===== src/rtl/serial_pkg.sv =====
// serial_pkg: shared state encoding and link-rate divider for the joystick serial link
package serial_pkg;
  typedef enum logic [1:0] {IDLE, BURST, TAIL, FREE} state_t;
  localparam int DEF_DIV = 90;
endpackage


===== src/rtl/sclk_halfper_cnt.sv =====
// sclk_halfper_cnt: half-period counter counting 0..div_q, tick on the wrap cycle
module sclk_halfper_cnt #(
  parameter int W = 8
) (
  input  logic         CLK,
  input  logic         RST,
  input  logic         clear,
  input  logic         enable,
  input  logic [W-1:0] div_q,
  output logic         tick
);
  logic [W-1:0] cnt;
  assign tick = enable && !clear && cnt == div_q;
  // count while enabled, restart from zero on clear or wrap
  always_ff @(posedge CLK)
    if (RST || clear || tick) cnt <= '0;
    else if (enable) cnt <= cnt + W'(1);
endmodule


===== src/rtl/serial_clk_gen.sv =====
// serial_clk_gen: programmable SCLK generator with bounded bursts or free-running mode and edge strobes
module serial_clk_gen
  import serial_pkg::*;
#(
  parameter int DIV_W       = 8,
  parameter int NB_W        = 6,
  parameter int DEFAULT_DIV = DEF_DIV,
  parameter bit CPOL        = 1'b1
) (
  input  logic             CLK,
  input  logic             RST,
  input  logic [DIV_W-1:0] DIV,
  input  logic             LOAD_DIV,
  input  logic             START,
  input  logic [NB_W-1:0]  NBITS,
  input  logic             FREE_RUN,
  output logic             SCLK,
  output logic             LEAD_STB,
  output logic             TRAIL_STB,
  output logic             BUSY,
  output logic             DONE
);
  state_t state, state_d;
  logic [DIV_W-1:0] div_q, div_d;
  logic [NB_W-1:0] bits, bits_d;
  logic sclk_d, lead_d, trail_d, busy_d, done_d, tick;
  sclk_halfper_cnt #(.W(DIV_W)) u_cnt (
    .CLK    (CLK),
    .RST    (RST),
    .clear  (state == IDLE),
    .enable (state != IDLE),
    .div_q  (div_q),
    .tick   (tick)
  );
  // next state: toggle SCLK at each wrap, count trailing edges in a burst, hold one extra half period in TAIL
  always_comb begin
    state_d = state;
    div_d   = div_q;
    bits_d  = bits;
    sclk_d  = SCLK;
    lead_d  = 1'b0;
    trail_d = 1'b0;
    busy_d  = BUSY;
    done_d  = 1'b0;
    case (state)
      IDLE: begin
        if (LOAD_DIV) div_d = DIV;
        if (FREE_RUN) state_d = FREE;
        else if (START && NBITS != '0) begin
          bits_d  = NBITS;
          busy_d  = 1'b1;
          state_d = BURST;
        end
      end
      BURST, FREE: if (tick) begin
        sclk_d  = ~SCLK;
        lead_d  = SCLK == CPOL;
        trail_d = SCLK != CPOL;
        if (trail_d && state == BURST) begin
          bits_d = bits - NB_W'(1);
          if (bits == NB_W'(1)) state_d = TAIL;
        end
        if (trail_d && state == FREE && !FREE_RUN) state_d = IDLE;
      end
      TAIL: if (tick) begin
        busy_d  = 1'b0;
        done_d  = 1'b1;
        state_d = IDLE;
      end
      default: state_d = IDLE;
    endcase
  end
  // register state and all outputs so strobes coincide with the SCLK change
  always_ff @(posedge CLK)
    if (RST) begin
      state     <= IDLE;
      div_q     <= DIV_W'(DEFAULT_DIV);
      bits      <= '0;
      SCLK      <= CPOL;
      LEAD_STB  <= 1'b0;
      TRAIL_STB <= 1'b0;
      BUSY      <= 1'b0;
      DONE      <= 1'b0;
    end else begin
      state     <= state_d;
      div_q     <= div_d;
      bits      <= bits_d;
      SCLK      <= sclk_d;
      LEAD_STB  <= lead_d;
      TRAIL_STB <= trail_d;
      BUSY      <= busy_d;
      DONE      <= done_d;
    end
endmodule

===== config.mk =====
export PLATFORM = ihp-sg13g2
export DESIGN_NAME = serial_clk_gen
export DESIGN_NICKNAME = d
export VERILOG_FILES = /design/src/rtl/serial_pkg.sv /design/src/rtl/sclk_halfper_cnt.sv /design/src/rtl/serial_clk_gen.sv
export SDC_FILE = /design/constraint.sdc
export NUM_CORES = 1
export LEC_CHECK = 0
export ABC_CLOCK_PERIOD_IN_PS = 1500
export BUFFER_PORTS_ARGS = -buffer_cell sg13g2_buf_2
export CAP_MARGIN = 20
export CORE_MARGIN = 20
export CORE_UTILIZATION = 57
export CTS_CLUSTER_DIAMETER = 80
export DETAILED_ROUTE_END_ITERATION = 10
export PLACE_DENSITY = 0.81
export SLEW_MARGIN = 20
export SYNTH_ARGS = -nofsm -noshare
export SYNTH_HDL_FRONTEND = slang
export SYNTH_SLANG_ARGS = --single-unit

===== constraint.sdc =====
create_clock -name CLK -period 1.5 [get_ports CLK]
set_input_delay 0.075 -clock CLK [delete_from_list [all_inputs] [get_ports CLK]]
set_output_delay 0.075 -clock CLK [all_outputs]
set_load 0.03 [all_outputs]

Yosys cells after proc, flatten, opt, wreduce, memory -nomap -nowiden
Cells that the tools add are included.
{ "word_totals": {"register_bits": 29, "latchBits": 0, "mem_bits_rw": 0, "romBits": 0, "inputBits": 19, "output_inout_bits": 5, "elab_cells": 69, "memories": 0} }
{ "op_classes": {"n_addsub": 2, "n_mul": 0, "div": 0, "n_lt_le_gt_ge": 0, "n_eq_ne": 13, "n_shift": 0, "muxes": 18, "n_bitwise": 4, "reduce_logical": 23} }
{ "op_table": {"columns": ["op", "count"], "rows": [
  ["two-way mux 6 bit", 4],
  ["two-way mux 2 bit", 7],
  ["case mux 6 bit (2 select lines)", 1],
  ["AND reduction 5 bit", 2],
  ["!= test 3 bit (second input constant)", 3],
  ["adder 8 x 1 -> 8 bit (second input constant)", 1],
  ["== test 8 bit", 1],
  ["== test 6 x 1 -> 1 bit (second input constant)", 1],
  ["logical AND 1 bit", 6],
  ["!= test 2 bit (second input constant)", 3],
  ["case mux 2 bit (3 select lines)", 1],
  ["nonzero test 2 bit", 3],
  ["nonzero test 6 bit", 1],
  ["subtractor 6 x 1 -> 6 bit (second input constant)", 1],
  ["== test 2 bit (second input constant)", 2],
  ["two-way mux 1 bit", 4],
  ["!= test 2 x 1 -> 1 bit (second input constant)", 2],
  ["NOT 1 bit", 4],
  ["AND reduction 2 bit", 2],
  ["AND reduction 4 bit", 1],
  ["OR reduction 2 bit", 2],
  ["OR reduction 3 bit", 1],
  ["== test 2 x 1 -> 1 bit (second input constant)", 1],
  ["logical NOT 1 bit", 2],
  ["other kinds (3)", 4]
]} }

Longest topological paths before layout
Gate-level depths: netlist (run 1).
{ "depth": {"word_depth": 6, "mapped_depth": 7, "depth_no_buf": 5} }

Modules after synthesis
Synthesis (run 1) repeated with hierarchy kept, for this count alone.
{ "unflattened": {"hier_cells": 185, "hier_area_um2": 3008.2} }
{ "by_module_without_submodules": {"columns": ["module", "n_inst", "cells_each", "area_per_inst_um2", "seq_area_each_um2"], "rows": [
  ["serial_clk_gen", 1, 139, 2130.0, 1028.8],
  ["sclk_halfper_cnt", 1, 46, 878.2, 391.9]
]} }

Worst setup path before layout (run 1)
No wires, ideal clock.
{ "synth_path": {"path_type": "reg2reg", "from": "register u_cnt.cnt[4]", "to": "register bits[0]", "setup_ns": 0.126, "arrival_time_ns": 1.016, "required_time_ns": 1.374, "path_slack_ns": 0.358, "path_stages_with_launch": 6, "n_path_buf": 0, "period_less_slack_ns": 1.142, "cell_sequence": "dfrbpq_1 -> xnor2_1 -> nand4_1 -> or2_2 -> a221oi_1 -> a21oi_1"} }
{ "synth_via": {"elab_chain_len": 4} }
{ "synth_rtl": {"columns": ["item", "line_no", "source"], "rows": [
  ["start, declared", "sclk_halfper_cnt.sv:12", "logic [W-1:0] cnt;"],
  ["start signal, assigned", "sclk_halfper_cnt.sv:17", "else if (enable) cnt <= cnt + W'(1);"],
  ["== test 8 bit", "sclk_halfper_cnt.sv:13", "assign tick = enable && !clear && cnt == div_q;"],
  ["logical AND 1 bit", "sclk_halfper_cnt.sv:13", null],
  ["!= test 2 x 1 -> 1 bit (no line)", null, null],
  ["AND reduction 5 bit (no line)", null, null],
  ["end signal, assigned", "serial_clk_gen.sv:87", "bits <= bits_d;"],
  ["end, declared", "serial_clk_gen.sv:25", "logic [NB_W-1:0] bits, bits_d;"]
]} }
No other way between the ends.
A chain may end at the register's enable or synchronous reset.

Worst setup path in the final report (run 1)
{ "layout_path": {"from": "register u_cnt.cnt[4]", "to": "register state[0]"} }
{ "layout_via": {"elab_chain_len": 4, "word_cells_on_any_way": 5, "classes_between": "eq/ne: 3; reduce/logical: 2"} }
{ "layout_rtl": {"columns": ["item", "line_no", "source"], "rows": [
  ["== test 8 bit *", "sclk_halfper_cnt.sv:13", null],
  ["logical AND 1 bit *", "sclk_halfper_cnt.sv:13", null],
  ["!= test 2 x 1 -> 1 bit (no line)", null, null],
  ["AND reduction 5 bit (no line) *", null, null],
  ["end signal, assigned", "serial_clk_gen.sv:85", "state <= state_d;"],
  ["end, declared", "serial_clk_gen.sv:23", "state_t state, state_d;"]
]} }
Every way passes the cells marked *; elsewhere a longest branch is shown, timed or not.

==> results of run 1 <==
layer usage:
metal / routed length [um] / track usage / up-vias
Metal1: - / - / 810
Metal3: 2420 / 0.0951 / 75
Metal2: 3030 / 0.183 / 695
Metal5: 0 / 0 / -
Metal4: 310 / 0.00115 / 0
metrics by stage:
| stage | std cells | utilization | setup slack (ns) | power [mW] |
|---|---|---|---|---|
| after floorplan | 225 | - | 0.358 | 1.23 |
| after global placement | 250 | 0.699 | 0.247 | 1.28 |
| after detailed placement | 250 | 0.699 | 0.164 | 1.28 |
| after CTS | 263 | 0.732 | 0.143 | 1.70 |
| after global routing | 263 | 0.732 | 0.0569 | 1.77 |
| final | 263 | 0.732 | 0.147 | 1.70 |
report_power, final:
group,switching [mW],internal [mW]
logic,0.106,0.0666
registers,0.0263,1.08
clock network,0.192,0.225
total,0.325,1.37
worst paths after layout:
kind | to | slack [ns]
min | div_q[5]$_SDFFE_PP0P_ | 0.03
max | state[0]$_SDFFE_PP0P_ | 0.15
min reg2reg | BUSY$_SDFFE_PP0P_ | 0.31
max reg2reg | state[0]$_SDFFE_PP0P_ | 0.15
state kept, by name, summed over array words and instances (netlist names):
register / cells
LEAD_STB: 1
div_q: 8
TRAIL_STB: 1
BUSY: 1
DONE: 1
state: 2
u_cnt.cnt: 8
SCLK: 1
bits: 6
area by class of cell:
class	instances	area (sq um)	share of cell area
multi-input combinational	151	1490	0.412
tie	29	210	0.0583
timing repair buffer	36	312	0.0864
inverter	6	32.7	0.00905
sequential	29	1420	0.393
clock buffer	9	131	0.0362
clock inverter	3	16.3	0.00452
cell usage in the layout, fill, tap and decap left out, drive strengths merged:
| cell type | instances |
|---|---|
| xnor2 | 12 |
| inv | 9 |
| a21o | 3 |
| a22oi | 1 |
| or2 | 2 |
| and4 | 1 |
| nand2b | 2 |
| nor2 | 17 |
| nor4 | 6 |
| tiehi | 29 |
| nand3 | 14 |
| o21ai | 14 |
| a221oi | 1 |
| or3 | 2 |
| and3 | 6 |
| a21oi | 13 |
| and2 | 6 |
| buf | 44 |
| or4 | 1 |
| dfrbpq | 29 |
| nand4 | 9 |
| dlygate4sd3 | 1 |
| nor3 | 11 |
| xor2 | 4 |
| nand2 | 26 |
critical path, cell delays in order (launching register included):
cell and delay (ns):
sg13g2_dfrbpq_1 0.25, sg13g2_xnor2_1 0.13, sg13g2_nand4_1 0.30, sg13g2_nor2_2 0.23, sg13g2_buf_1 0.14, sg13g2_nand3_1 0.09, sg13g2_and3_1 0.09
kinds of logic after synthesis:
family                 after synthesis  share of synthesized area
flip-flops                          29                      0.467
AND/OR/NAND/NOR                    103                      0.311
XOR/XNOR                            16                     0.0764
buffers and inverters               16                     0.0412
other                                1                    0.00239
AO/OA/AOI/OAI                       32                      0.101
==> results_dict.tcl, run 1 <==
set metrics [dict create \
    synth_seq_area_share 0.467 \
    drc 0 \
    dp_hpwl_mm 4.52 \
    finalSetupViolCount 0 \
    clk_path_buf_depth 2 \
    synthDominantCellAreaShare 0.467 \
    globalRoute.totalOverflow 0 \
    period_utilization_post_route 0.902 \
    cts.sinks 29 \
    avgSynthCellArea_sq_um 15.4 \
    first_global_vias 1504 \
    nNetsFinal 281 \
    cts_made_buffers 9 \
    synth.top_cells.by_count "sg13g2_dfrbpq_1, sg13g2_nand2_1, sg13g2_nor2_1, sg13g2_nand3_1, sg13g2_o21ai_1" \
    nature_of_the_critical_path_startpoint "register" \
    synth_top_flop_cell "sg13g2_dfrbpq_1" \
    reg2reg_from "u_cnt.cnt[4]$_SDFFE_PP0P_" \
    synth.cell_area_sq_um 3040 \
    skew_ns 0.00867 \
    drt_first_iter_violations 90 \
    vias_after_detailed_routing 1580 \
    worst_slew_pin_slew_ns 0.316 \
    fin_tns_setup_ns 0 \
    synth_cell_type_count 30 \
    timing.critical_path.fanout_max 7 \
    number_of_max_capacitance_violations_reported 0 \
    die_height_um 113 \
    drt_first_pass_iters 4 \
    count_of_fill_cells_added_during_filler_insertion 235 \
    grt_usage 0.0668 \
    ctsResizeCount 0 \
    floorplan.die_area_sq_um 12800 \
    endpoint_kind "register" \
    synth.ff_latch_count 29 \
    grt_max_degree 9 \
    postRouteAntennaNets 0 \
    final_layout_size_suffix_gt1_frac 0.141 \
    main_area_contributors_after_synthesis "sg13g2_dfrbpq_1, sg13g2_nand2_1, sg13g2_xnor2_1, sg13g2_nand3_1, sg13g2_o21ai_1" \
    ctsHtreeMaxLevel 3 \
    start_util 0.617 \
    io_buffers 23 \
    number_of_antenna_violations_at_the_first_check_in_global_routing 0 \
    grt_first_pass_wirelength_mm 9.11 \
    power_per_cell_area_nw_per_um2 470 \
    run_status "completed" \
    maxSlewHeadroom 0.874 \
    finalInstanceArea_sq_um 3610 \
    drv_slew 0 \
    fin_hold_ws_ns 0.0256 \
    report.final.hold_viol_count 0 \
    tap_cells 0 \
    rsz0062_at_grt "false" \
    hold_class "in2reg" \
    dpl-instance-area_sq_um 3450 \
    worst_ir_drop_vdd_v 0.00565 \
    worstHoldPathCells 3 \
    cts.hold.buffers_added 1 \
    layout-area-overhead-vs-synth_pct 18.7 \
    core_region_area_sq_um 4930 \
    yosysMostFrequentCell "sg13g2_dfrbpq_1" \
    synth_warnings 1 \
    critical_path_required_ns 1.60 \
    tritoncts "built" \
    timing.critical_path.arrival_ns 1.45 \
    post_drt_wl_per_cell_um 21.9 \
    power_leakage_nw 100 \
    timing.critical_path.from "u_cnt.cnt[4]$_SDFFE_PP0P_" \
    critical_path_class "reg2reg" \
    detail_route.wirelength_mm 5.75 \
    worst_skew_pair.late_latency_ns 0.22 \
    clockRootBuffer "sg13g2_buf_4" \
    rows 18 \
    avg_vias_per_cell 6.01 \
    holdCritStartpoint "DIV[5]" \
    cell_depth_of_the_worst_flop_to_flop_path 6 \
    fp.dieW_um 113 \
    synth_top_cell_by_area "sg13g2_dfrbpq_1" \
    worst_setup_hold_path_clk_slew_ns 0.04 \
    io-pin-count 24 \
    gp_congestion 0.492 \
    synthesis.instances 197 \
    antenna_cells 0 \
    drv_fanout 0 \
    post-cts-setup-buffers 0 \
    final.min_clock_period_ns 1.35 \
    timing.fmax_ghz 0.739 \
]
Power figures use the tool's default switching activity.
==> inputs of run 2 (changes only) <==
ABC_CLOCK_PERIOD_IN_PS = 1330   (was 1500)
clock period = 1.33 ns   (was 1.5 ns; I/O delays follow)
==> run 2 against run 1 <==
Effect of this change:
- worst hold slack got worse by 0.0040 ns
- sequential power grew 13%
- via count increased by 0.38%
- die area is the same
- register-to-register slack lost 0.02 ns
- maximum frequency increased by 12%
- sequential share of layout area down 0.24 points
- flip-flop and latch count did not move
==> results_dict.tcl, run 2 (synthesized netlist as in run 1, its figures left out) <==
set metrics [dict create \
    number_of_max_capacitance_violations_reported 0 \
    final.min_clock_period_ns 1.21 \
    globalRoutemetal3Util 0.0980 \
    dp_hpwl_mm 4.72 \
    worst_skew_pair.late_latency_ns 0.22 \
    worstHoldPathCells 2 \
    report.final.hold_viol_count 0 \
    crit_path_top_delay_cell "sg13g2_nor4_1" \
    clk_path_buf_depth 2 \
    die_height_um 113 \
    drt_first_pass_iters 4 \
    drt_first_iter_violations 77 \
    vias_after_detailed_routing 1586 \
    ctsHtreeMaxLevel 3 \
    global_route.peak_usage_layer "Metal2" \
    dr_wl_metal4_um 321 \
    detail_route.wirelength_mm 5.94 \
    tap_cells 0 \
    grt_util_metal2 0.188 \
    crit_chain "nor4_1 > buf_1 > buf_1 > and2_1 > o21ai_1 > nand3_1" \
    tritoncts "built" \
    cts.sinks 29 \
    final_layout_size_suffix_gt1_frac 0.147 \
    run_status "completed" \
    io-pin-count 24 \
    floorplan.die_area_sq_um 12800 \
    period_utilization_post_route 0.907 \
    global_route.usage.metal4 0 \
    worst_slew_pin_slew_ns 0.290 \
    io_buffers 23 \
    drc 0 \
    power_leakage_nw 96.2 \
    worst_setup_hold_path_clk_slew_ns 0.04 \
    fp.dieW_um 113 \
    nNetsFinal 284 \
    multiInputGateArea_sq_um 1500 \
    core_region_area_sq_um 4930 \
    layout_top_registers "div_q (8), u_cnt.cnt (8), bits (6)" \
    reg2reg_to "bits[2]$_SDFFE_PP0P_" \
    nature_of_the_critical_path_startpoint "register" \
    regArea_sq_um 1420 \
    placed_cells_incl_taps 253 \
    count_of_fill_cells_added_during_filler_insertion 236 \
    antenna_cells 0 \
    layoutNonFillerInstCount 266 \
    wirelength_metal2_mm 3.21 \
    rsz0062_at_grt "false" \
    hold_class "in2reg" \
    timing.fmax_ghz 0.829 \
    gp_congestion 0.492 \
    skew_ns 0.0112 \
    dpl-instance-area_sq_um 3470 \
    post_drt_wl_per_cell_um 22.3 \
    grt_first_pass_wirelength_mm 9.54 \
    holdCritStartpoint "RST" \
    critical_path_required_ns 1.42 \
    most-common-layout-cells "sg13g2_dfrbpq_1, sg13g2_tiehi, sg13g2_nand2_1" \
    critical_path_class "reg2reg" \
    number_of_antenna_violations_at_the_first_check_in_global_routing 0 \
    avg_vias_per_cell 5.96 \
    start_util 0.617 \
    cell_depth_of_the_worst_flop_to_flop_path 6 \
    ff2ff_setup_slack_ns 0.12 \
    timing.critical_path.fanout_max 8 \
    finalInstanceArea_sq_um 3630 \
    whs_endpoint "bits[0]$_SDFFE_PP0P_" \
    fin_tns_setup_ns 0 \
    first_global_vias 1576 \
    crit_path_frequent_cell "sg13g2_buf_1" \
    cp_slowest_stage_delay_ns 0.26 \
    timing.critical_path.arrival_ns 1.30 \
    grt_usage 0.0686 \
    finalSetupViolCount 0 \
    worst_ir_drop_vdd_v 0.00397 \
    power_per_cell_area_nw_per_um2 527 \
    metal3RoutedLength_mm 2.41 \
    drv_slew 0 \
    postRouteAntennaNets 0 \
    reg2reg_from "state[1]$_SDFFE_PP0P_" \
    maxSlewHeadroom 0.885 \
    grt_max_degree 9 \
    globalRoute.totalOverflow 0 \
    cts_made_buffers 9 \
    drv_fanout 0 \
    layout-area-overhead-vs-synth_pct 19.5 \
    endpoint_kind "register" \
    clockRootBuffer "sg13g2_buf_4" \
    rows 18 \
]
run 2: per-layer routing:
layer,share of wire,vias up
Metal1,-,820
Metal3,0.41,70
Metal2,0.54,696
Metal5,0,-
Metal4,0.054,0
run 2: per-stage QoR:
stage	power (mW)	util	worst slack, ns	hold WS, ns
2_1_floorplan	1.39	-	0.188	0.172
3_3_place_gp	1.44	0.703	0.136	0.237
3_5_place_dp	1.45	0.703	0.126	0.245
4_1_cts	1.92	0.733	0.116	0.0150
5_1_grt	1.99	0.737	0.00689	0.0103
6_report	1.91	0.737	0.124	0.0216
run 2: how the worst max path moves through the flow:
stage	start	end	slack (ns)	cells past startpoint
floorplan	u_cnt.cnt[4]$_SDFFE_PP0P_	bits[0]$_SDFFE_PP0P_	0.19	5
global placement	u_cnt.cnt[0]$_SDFFE_PP0P_	state[1]$_SDFFE_PP0P_	0.14	7
detailed placement	u_cnt.cnt[3]$_SDFFE_PP0P_	state[0]$_SDFFE_PP0P_	0.13	7
CTS	u_cnt.cnt[3]$_SDFFE_PP0P_	state[0]$_SDFFE_PP0P_	0.12	7
global route	u_cnt.cnt[3]$_SDFFE_PP0P_	bits[1]$_SDFFE_PP0P_	0.007	6
finish	state[1]$_SDFFE_PP0P_	bits[2]$_SDFFE_PP0P_	0.12	6
run 2: power by group:
| group | switching, mW | internal (mW) |
|---|---|---|
| logic | 0.119 | 0.0741 |
| registers | 0.0316 | 1.22 |
| clock network | 0.214 | 0.253 |
| total | 0.365 | 1.55 |
run 2: critical path: cells and delay by family, from the launching register on:
kind                   cells  cell delay [ns]
AOI/OAI and AO/OA          1             0.07
buffers and inverters      2             0.32
DFF                        1             0.24
and+or+nand+nor            3             0.44
run 2: timing repair:
action                                  in CTS  in global routing
endpoints found under the setup margin       0                  4
hold buffers                                 0                  0
resized for setup                            0                  1
setup buffers                                0                  1
run 2: final cells by class:
cell class,instances,area share
Multi-Input combinational cell,151,0.412
Inverter,6,0.00899
Tie cell,29,0.0579
Sequential cell,29,0.391
Clock inverter,3,0.00450
Timing Repair Buffer,39,0.0899
Clock buffer,9,0.0360
